<file path="src/rtl/ha_vec_mem.sv">
// ha_vec_mem: DEPTH x 4 simple dual-port vector RAM, synchronous write, registered read
// Ports: clk; we/waddr/wdata write port; re/raddr read request; rdata valid one cycle after re.
module ha_vec_mem #(
    parameter int DEPTH = 16,
    parameter int AW    = 4
) (
    input  logic          clk,
    input  logic          we,
    input  logic [AW-1:0] waddr,
    input  logic [3:0]    wdata,
    input  logic          re,
    input  logic [AW-1:0] raddr,
    output logic [3:0]    rdata
);
    logic [3:0] mem [DEPTH];
    always_ff @(posedge clk) begin
        if (we) mem[waddr] <= wdata;
        if (re) rdata <= mem[raddr];
    end
endmodule

</file>
<file path="config.mk">
export PLATFORM = asap7
export DESIGN_NAME = ha_vec_mem
export DESIGN_NICKNAME = d
export VERILOG_FILES = /design/src/rtl/ha_vec_mem.sv
export SDC_FILE = /design/constraint.sdc
export NUM_CORES = 1
export LEC_CHECK = 0
export ABC_AREA = 1
export BUFFER_PORTS_ARGS = -buffer_cell BUFx2_ASAP7_75t_R
export CAP_MARGIN = 15
export CORE_UTILIZATION = 35
export CORNER = TC
export CTS_CLUSTER_DIAMETER = 25
export CTS_CLUSTER_SIZE = 8
export DETAILED_ROUTE_END_ITERATION = 8
export PLACE_DENSITY = 0.62
export SETUP_SLACK_MARGIN = 10.0
export SLEW_MARGIN = 40
export SYNTH_ARGS = -nofsm -noshare
export SYNTH_HDL_FRONTEND = slang
export SYNTH_SLANG_ARGS = --single-unit
</file>
<file path="constraint.sdc">
# times in ps, capacitances in fF
create_clock -name clk -period 191 [get_ports clk]
set_input_delay 28.65 -clock clk [delete_from_list [all_inputs] [get_ports clk]]
set_output_delay 28.65 -clock clk [all_outputs]
set_load 2 [all_outputs]
</file>
==> summary.md, run 1 <==
| Metric | Value |
|---|---|
| Run status | `completed` |
| Routed WL | `between 800 and 900 um` |
| Largest net degree at the start of global routing | `17` |
| Crit Path Category | `reg2out` |
| Storage cell area | `19.8 um^2` |
| Buf+Inv Stages, Crit Path | `2` |
| Crit path capture | `rdata[3]` |
| Worst r2r path cells | `7` |
| DR iter-0 viols | `79` |
| Measured slew at the worst slew-check pin | `73.6 ps` |
| Die area | `slightly below 200 um^2` |
| Die Wd | `between 10 and 15 um` |
| Crit. End Element | `primary output` |
| PortBufs | `18` |
| Crit path required time | `between 150 and 200 ps` |
| Max clock buf depth | `2` |
| Routability Congestion | `0.558` |
| Syn Area/Cell | `0.127 um^2` |
| Post-DRT Antenna Nets | `0` |
| Sequential area share after synthesis | `0.390` |
| Power density over the cells | `around 23000 nW/um^2` |
| Final Max Tran Viols | `0` |
| Max VDD drop | `between 0.004 and 0.005 V` |
| Clock Pin Slew Worst Setup and Hold Paths | `21 ps` |
| Gr ovfl total | `0` |
| Number of global-route vias before repair | `~3.0k` |
| Period utilization | `0.942` |
| FMAX | `about 5.6 GHz` |
| Hold Path Origin | `raddr[3]` |
| Min-delay worst type | `in2reg` |
| Layout fillers | `between 700 and 800` |
| Most common flop cell mapped by yosys | `DFFHQNx1` |
| Crit-path cells | `INVx2 > BUFx3` |
| Initial core utilization | `0.357` |
| Worst Setup Start Kind | `register` |
| Clock latency at the later pin of the worst-skew pair | `62 ps` |
| R2r setup slk | `about 22 ps` |
| Leak | `44.8 nW` |
| Stages on the worst setup path | `2` |
| Slack of the critical path | `11.1 ps` |
| Mapped Cells | `~400` |
| R2R Path Start | `mem[15][0]` |
| Share of layout cells above drive strength 1 | `0.194` |
| Reg-to-reg endpoint | `rdata[0]` |
| CP peak stage delay | `about 56 ps` |
| Final nets | `448` |
| Post-DP HPWL | `between 600 and 700 um` |
| H-tree levels | `3` |
| Syn nets | `approximately 420` |
| #FFs+latches synth | `68` |
| Footprint of the multi-input gates | `between 20 and 30 um^2` |
| Core area | `approximately 140 um^2` |
| Rows | `44` |
| Worst-path fanout max | `2` |
| Crit path time final | `about 180 ps` |
| CP arrival | `~150 ps` |
| DRC | `0` |
| TritonRoute pass-1 iters | `4` |
| Yosys cell types | `16` |
| CP Launch Point | `rdata[3]` |
| Diodes inserted | `0` |
| Synth-to-layout area growth | `12.1%` |
| Global-route wire length before repair | `1460 um` |
| Die height | `between 10 and 15 um` |
| Boundary Pins | `19` |
| Worst slack, placed | `-11.8 ps` |
| Fin Hold WS | `roughly 4.6 ps` |
| Final setup fails | `0` |
| Synthesized area | `~50 um^2` |
| Worst path top cell family by delay | `flip-flops` |
| Gr usage total | `0.0594` |
| RSZ-0062 raised after global routing | `true` |
| Via Count | `3227` |
| CP max stage cell | `DFFHQNx1` |
| Number of clock sinks | `68` |
| Total CTS buffers | `9` |
| CTS tree | `done` |
| Warnings from Yosys | `1` |
| FFs w/ async S/R, synth | `0` |
| Final hold violation count | `0` |
| Wire per inst | `between 1.5 and 2 um` |
| Root Buffer | `BUFx4` |
| Final core occ | `0.400` |
| Slew Limit Headroom | `0.770` |
| Max-cap violations | `0` |
| Vias per cell | `6.13` |
| Clock Skews | `slightly above 3 ps` |
## per-stage QoR
| stage | power, W | area (um^2) | std cells | TNS, ps |
|---|---|---|---|---|
| 6_report | 0.00129 | 57.0 | 526 | 0 |
| 5_1_grt | 0.00134 | 57.0 | 526 | 0 |
| 4_1_cts | 0.00129 | 56.7 | 523 | 0 |
| 3_5_place_dp | 0.00101 | 54.7 | 504 | -115 |
| 3_3_place_gp | 0.00101 | 54.7 | 504 | -53.3 |
| 2_1_floorplan | 0.000968 | 50.9 | 401 | 0 |
## power breakdown
part / switching [W] / total (W) / internal [W]
clock network: 0.000143 / 0.000285 / 0.000142
logic: 0.000160 / 0.000339 / 0.000179
registers: 0.0000792 / 0.000666 / 0.000586
total: 0.000382 / 0.00129 / 0.000907
## flip-flops by register name (all words and copies together) (netlist names)
signal / cells
rdata: 4
mem: 64
## cell usage in the layout, fill, tap and decap left out
cell,Yosys,final
BUFx4,0,9
NAND2x1,12,12
AO21x1,64,64
BUFx4f,0,5
AOI211x1,8,8
INVx2,4,7
OR2x2,8,8
AOI21x1,42,42
AND3x1,20,20
INVx1,38,35
BUFx2,7,17
OAI21x1,24,24
INVx3,1,1
BUFx3,11,15
BUFx6f,11,23
DFFHQNx1,68,68
NOR2x1,80,80
## cell type report
type                            count  share of cell area
Multi-Input combinational cell    258               0.442
Sequential cell                    68               0.348
Timing Repair Buffer               53               0.101
Tap cell                           88              0.0450
Inverter                           43              0.0353
Clock buffer                       16              0.0289
## worst min-delay path by stage
stage                           to  slack, ps  depth (start not counted)
after floorplan           rdata[0]         35                          2
after global placement    rdata[0]         65                          3
after detailed placement  rdata[0]         65                          3
after CTS                 rdata[2]          3                          4
after global routing      rdata[2]          2                          4
final                     rdata[1]          5                          4
## worst min-delay path, delay by kind of cell
family | cells | cell delay [ps]
buffers and inverters | 2 | 30
AO/OA/AOI/OAI | 2 | 22
## Yosys cell counts, types with 3 or more instances
cell      count  area share
NOR2x1       80        0.14
DFFHQNx1     68        0.39
AO21x1       64        0.11
AOI21x1      42       0.096
INVx1        38       0.033
OAI21x1      24       0.055
AND3x1       20       0.034
NAND2x1      12       0.021
BUFx3        11       0.019
BUFx6f       11       0.032
AOI211x1      8       0.028
OR2x2         8       0.014
BUFx2         7       0.010
INVx2         4      0.0046
BUFx12f       3       0.015
## layer usage
layer,part of all wire,track usage,wire (um),up-vias
M3,0.50,0.120,444,89
M4,0.045,0.0229,40,18
M2,0.43,0.130,380,1759
M5,0.025,0.0171,22,0
M6,0,0,0,0
M1,-,-,-,1361
M7,0,0,0,-
## what timing repair did
| action | in CTS | in global routing |
|---|---|---|
| setup buffers | 2 | 3 |
| resized for setup | 7 | 0 |
| endpoints found under the hold margin | 4 | 0 |
| hold buffers | 1 | 0 |
| setup endpoints to repair | 4 | 5 |
## logic make-up (layout without fill, tap and decap cells)
logic type | count (synthesis) | count (layout) | share of synthesized area
buffers and inverters | 75 | 112 | 0.115
AND/OR/NAND/NOR | 120 | 120 | 0.206
flip-flops | 68 | 68 | 0.390
AO/OA/AOI/OAI | 138 | 138 | 0.289
Power figures use the tool's default switching activity.
==> run 2, diff against run 1 <==
Settings changed: PLACE_DENSITY 0.62 to 0.63.
Clock period 191 ps to 163 ps, I/O delays scaled along.
==> run 2 against run 1 <==
Effect of this change:
- the flow now finishes with violations (negative setup slack)
- non-clock buffer count is 18 higher
- utilization grew 1.2 points
- critical path depth stayed put
- cell count grew 3.4%
- sequential power increased by 17%
- clock power grew 21%
- global-route usage increased by 0.39 points
- largest cell class unchanged
- highest routed layer unchanged
==> summary.md, run 2 (synthesis gave the netlist of run 1 again) <==
| Metric | Value |
|---|---|
| Slew Limit Headroom | `0.766` |
| Via Count | `3292` |
| Clock share of power | `0.219` |
| Vias per cell | `roughly 6.1` |
| H-tree levels | `3` |
| Final Max Tran Viols | `0` |
| Die Wd | `between 10 and 15 um` |
| Wire per inst | `roughly 1.7 um` |
| Net Sw Power | `between 0.0004 and 0.0005 W` |
| CTS tree | `done` |
| Routed WL | `~930 um` |
| Max VDD drop | `0.00471 V` |
| Final nets | `466` |
| Clock Pin Slew Worst Setup and Hold Paths | `22 ps` |
| Reg power frac | `0.494` |
| R2r setup slk | `-2 ps` |
| Reg with most FFs | `mem` |
| Cell internal pwr | `~0.0011 W` |
| Global-route wire length before repair | `1540 um` |
| Boundary Pins | `19` |
| DR iter-0 viols | `31` |
| Crit Path Category | `reg2out` |
| DRC | `0` |
| RSZ-0062 raised after global routing | `true` |
| Failing checks | `negative setup slack` |
| Power density over the cells | `between 20000 and 30000 nW/um^2` |
| Gr ovfl total | `0` |
| CP arrival | `152 ps` |
| Power Total | `between 0.0015 and 0.002 W` |
| Final setup fails | `8` |
| Fin Hold WS | `around 8.6 ps` |
| Worst-path fanout max | `2` |
| Largest net degree at the start of global routing | `17` |
| Post-DRT Antenna Nets | `0` |
| Crit path time final | `approximately 180 ps` |
| Synth-to-layout area growth | `15.6%` |
| Measured slew at the worst slew-check pin | `74.9 ps` |
| Final hold violation count | `0` |
| Number of clock sinks | `68` |
| Die height | `between 10 and 15 um` |
| Post-DP HPWL | `678 um` |
| Rows | `44` |
| Worst Setup Start Kind | `register` |
| Max FFs per register | `64` |
| Sw Share | `0.293` |
| Total CTS buffers | `9` |
| Final core occ | `0.413` |
| Leak | `~47 nW` |
| Clock Skews | `3.60 ps` |
| PortBufs | `18` |
| Share of layout cells above drive strength 1 | `0.241` |
| Routability Congestion | `roughly 0.53` |
| Max clock buf depth | `2` |
| Crit path required time | `approximately 140 ps` |
| Combinational share of power | `0.287` |
| Max-cap violations | `0` |
| Run status | `finished with violations` |
| Diodes inserted | `0` |
| Die area | `between 150 and 200 um^2` |
| Period utilization | `1.08` |
| Root Buffer | `BUFx4` |
| FMAX | `5.68 GHz` |
| Initial core utilization | `0.357` |
| Most common cell after layout, fill and taps aside | `NOR2x1` |
| Min-delay worst type | `in2reg` |
| Largest regs | `mem (64), rdata (4)` |
| Clock latency at the later pin of the worst-skew pair | `between 60 and 70 ps` |
| Core area | `between 100 and 150 um^2` |
| TritonRoute pass-1 iters | `2` |
| Gr usage total | `0.0633` |
| Most frequent cells in the layout | `NOR2x1 (80), DFFHQNx1 (68), AO21x1 (64)` |
| Slack of the critical path | `-13.1 ps` |
| Number of global-route vias before repair | `roughly 3.2k` |
| Crit. End Element | `primary output` |
-- run 2: cell count changes in the layout (fill, tap and decap cells not counted) --
cell | before | now
BUFx3 | 15 | 31
INVx1 | 35 | 31
AND3x1 | 20 | 17
AND3x2 | 0 | 3
INVx2 | 7 | 10
BUFx2 | 17 | 19
BUFx4f | 5 | 3
BUFx10 | 0 | 1
BUFx6f | 23 | 24
INVx3 | 1 | 2
-- run 2: power by group through the flow --
stage          logic [W]  clock network, W  registers, W
2_1_floorplan   0.000347                 0      0.000789
3_3_place_gp    0.000430                 0      0.000795
3_5_place_dp    0.000435                 0      0.000796
4_1_cts         0.000448          0.000349      0.000778
5_1_grt         0.000477          0.000366      0.000785
6_report        0.000451          0.000345      0.000777
-- run 2: area by class of cell --
type                            instances  area [um^2]
Clock buffer                           16         1.69
Fill cell                             740         83.6
Inverter                               43         2.08
Multi-Input combinational cell        258         25.2
Sequential cell                        68         19.8
Tap cell                               88         2.57
Timing Repair Buffer                   71         7.38
-- run 2: metal layers --
| metal | vias up | global-route usage | wire length [um] |
|---|---|---|---|
| M7 | - | 0 | 0 |
| M6 | 0 | 0 | 0 |
| M5 | 0 | 0.0207 | 25 |
| M4 | 21 | 0.0237 | 53 |
| M3 | 103 | 0.124 | 449 |
| M2 | 1771 | 0.141 | 396 |
| M1 | 1397 | - | - |
-- run 2: worst paths after layout --
check                   end  cells past startpoint  startpoint
setup / recovery   rdata[2]                      2    rdata[2]
hold / removal     rdata[3]                      4          re
setup reg to reg   rdata[0]                      6  mem[12][0]
hold reg to reg   mem[1][2]                      2   mem[1][2]
-- run 2: worst max-delay path, cell delays in order (launching register included) --
cell and delay (ps):
DFFHQNx1 56, INVx2 15, BUFx6f 18
-- run 2: timing repair --
action                     CTS  global route
hold endpoints to repair     4             0
setup buffers                3             3
gates resized for setup     10             0
setup endpoints to repair    8             8
hold buffers                 2             0
pin swaps                    1             0
-- run 2: per-stage QoR --
| step | cell area (um^2) | instances | setup WS [ps] | setup TNS, ps |
|---|---|---|---|---|
| after floorplan | 51.1 | 401 | -5.04 | -16.7 |
| after global placement | 56.2 | 520 | -31.0 | -1155 |
| after detailed placement | 56.2 | 520 | -33.2 | -1255 |
| after CTS | 58.5 | 541 | -18.1 | -72.9 |
| after global routing | 58.8 | 544 | -23.3 | -122 |
| final | 58.8 | 544 | -13.1 | -54.3 |
==> run 3, diff against run 2 <==
Settings changed: CORE_UTILIZATION 35 to 55, PLACE_DENSITY 0.63 to 0.87.
==> run 3 against run 2 <==
Effect of this change:
- the run still ends with negative setup slack unresolved
- final area is 1.2% lower
- critical path depth stayed put
- global-route usage is 2.1 points higher
- combinational power is 2% higher
- worst setup slack worse by 1.1 ps
- sequential share of layout area is 0.42 points higher
- sequential power hardly changed
- non-clock buffer count is 2 higher
- sequential cell count stayed put
- largest power group unchanged
==> summary.md, run 3 (synthesis gave the netlist of run 1 again) <==
| Metric | Value |
|---|---|
| Placed insts | `500` |
| Hold Path Origin | `re` |
| Crit. End Element | `primary output` |
| Final core occ | `0.643` |
| H-tree levels | `3` |
| Placed cell areas | `55.7 um^2` |
| Clock latency at the later pin of the worst-skew pair | `approximately 64 ps` |
| Period utilization | `1.09` |
| Run status | `finished with violations` |
| TritonRoute pass-1 iters | `3` |
| R2r setup slk | `-8 ps` |
| Crit path time final | `~180 ps` |
| RSZ-0062 raised after global routing | `true` |
| Share of layout cells above drive strength 1 | `0.234` |
| Crit path required time | `about 140 ps` |
| Routed WL | `around 880 um` |
| Die Wd | `roughly 12 um` |
| Synth-to-layout area growth | `14.2%` |
| CTS tree | `done` |
| Global-route wire length before repair | `approximately 1500 um` |
| Die height | `between 10 and 15 um` |
| Fin area | `between 50 and 60 um^2` |
| Power Total | `approximately 0.0015 W` |
| Post-DRT Antenna Nets | `0` |
| CP max stage cell | `DFFHQNx1` |
| Storage cell area | `roughly 20 um^2` |
| R2R Path Start | `mem[12][2]` |
| Root Buffer | `BUFx2` |
| Fin Hold WS | `just under 6 ps` |
| Measured slew at the worst slew-check pin | `around 70 ps` |
| DRC | `0` |
| Boundary Pins | `19` |
| Wire per inst | `1.67 um` |
| Crit-path cells | `INVx1 > BUFx3` |
| Vias per cell | `between 6 and 7` |
| Worst Setup Start Kind | `register` |
| Crit Path Category | `reg2out` |
| Reg-to-reg endpoint | `rdata[2]` |
| Worst-path fanout max | `2` |
| DR iter-0 viols | `between 100 and 150` |
| Routability Congestion | `slightly below 0.6` |
| Largest net degree at the start of global routing | `17` |
| PortBufs | `18` |
| Clock Skews | `about 5.4 ps` |
| Largest regs | `mem (64), rdata (4)` |
| FMAX | `5.64 GHz` |
| Worst r2r path cells | `6` |
| Most frequent cells in the layout | `NOR2x1 (80), DFFHQNx1 (68), AO21x1 (64)` |
| Final setup fails | `8` |
| Die area | `around 130 um^2` |
| Initial core utilization | `0.563` |
| Final Max Tran Viols | `0` |
| Most common cell after layout, fill and taps aside | `NOR2x1` |
| Power density over the cells | `around 26000 nW/um^2` |
| CP peak stage delay | `53 ps` |
| Max VDD drop | `about 0.0093 V` |
| Gr usage total | `0.0839` |
| Post-DP HPWL | `roughly 640 um` |
| Core area | `about 90 um^2` |
| Rows | `35` |
| Footprint of the multi-input gates | `~25 um^2` |
| Max clock buf depth | `2` |
| Final nets | `~470` |
| Number of global-route vias before repair | `3133` |
| Slew Limit Headroom | `0.781` |
| Final hold violation count | `0` |
| Via Count | `3373` |
| Hold Path End | `rdata[3]` |
| Clock Pin Slew Worst Setup and Hold Paths | `about 31 ps` |
| Reg with most FFs | `mem` |
| Total CTS buffers | `9` |
| Final non-filler cell total | `around 530` |
| Max-cap violations | `0` |
| Layout fillers | `439` |
| Hold depth | `4` |
| Number of clock sinks | `approximately 70` |
| Diodes inserted | `0` |
| Leak | `46.7 nW` |
| Gr ovfl total | `0` |
| Min-delay worst type | `in2reg` |
| CP arrival | `approximately 150 ps` |
| Max FFs per register | `64` |
| Slack of the critical path | `-14.2 ps` |
| Failing checks | `negative setup slack` |
## run 3: changes by cell type in the layout (fill, tap and decap cells not counted)
cell    before  now
BUFx6f      24   26
INVx3        2    3
BUFx4f       3    1
BUFx2       19   29
INVx1       31   35
BUFx3       31   30
INVx2       10    6
BUFx4        9    0
## run 3: worst max path at each step
stage | startpoint | end | slack (ps) | cells past startpoint
floorplan | raddr[0] | rdata[0] | -5 | 8
global placement | raddr[0] | rdata[0] | -28 | 8
detailed placement | raddr[0] | rdata[0] | -33 | 8
CTS | rdata[2] | rdata[2] | -15 | 2
global route | rdata[2] | rdata[2] | -24 | 2
finish | rdata[0] | rdata[0] | -14 | 2
## run 3: metrics by stage
stage | setup slack (ps) | setup TNS (ps)
5_1_grt | -23.8 | -155
3_3_place_gp | -27.8 | -1014
6_report | -14.2 | -86.0
2_1_floorplan | -5.04 | -16.7
3_5_place_dp | -33.0 | -1184
4_1_cts | -15.4 | -86.4
## run 3: timing repair
item	4_1_cts	5_1_grt
resized for setup	4	0
setup buffers	5	4
hold endpoints to repair	4	2
setup endpoints to repair	8	8
hold buffers	2	1
## run 3: critical path: cells and delay by family (launching register included)
| kind | cells | cell delay [ps] |
|---|---|---|
| buffers and inverters | 2 | 37 |
| flip-flops | 1 | 53 |
## run 3: layer usage
metal / track usage / routed length (um)
M5: 0.0230 / 19
M4: 0.0219 / 72
M6: 0 / 0
M7: 0 / 0
M2: 0.196 / 347
M3: 0.168 / 440
## run 3: power breakdown
group / leakage, nW / internal, W / switching, W
registers: 15.6 / 0.000685 / 0.0000915
clock network: 1.34 / 0.000112 / 0.000165
logic: 29.7 / 0.000252 / 0.000205
## run 3: final cells by class
type                    count  share of cell area
repair buffers             73               0.132
clock inverters             1             0.00126
inverters                  43              0.0349
multi-input cells         258               0.435
well taps                  70              0.0352
clock buffers              14              0.0206
flip-flops and latches     68               0.342
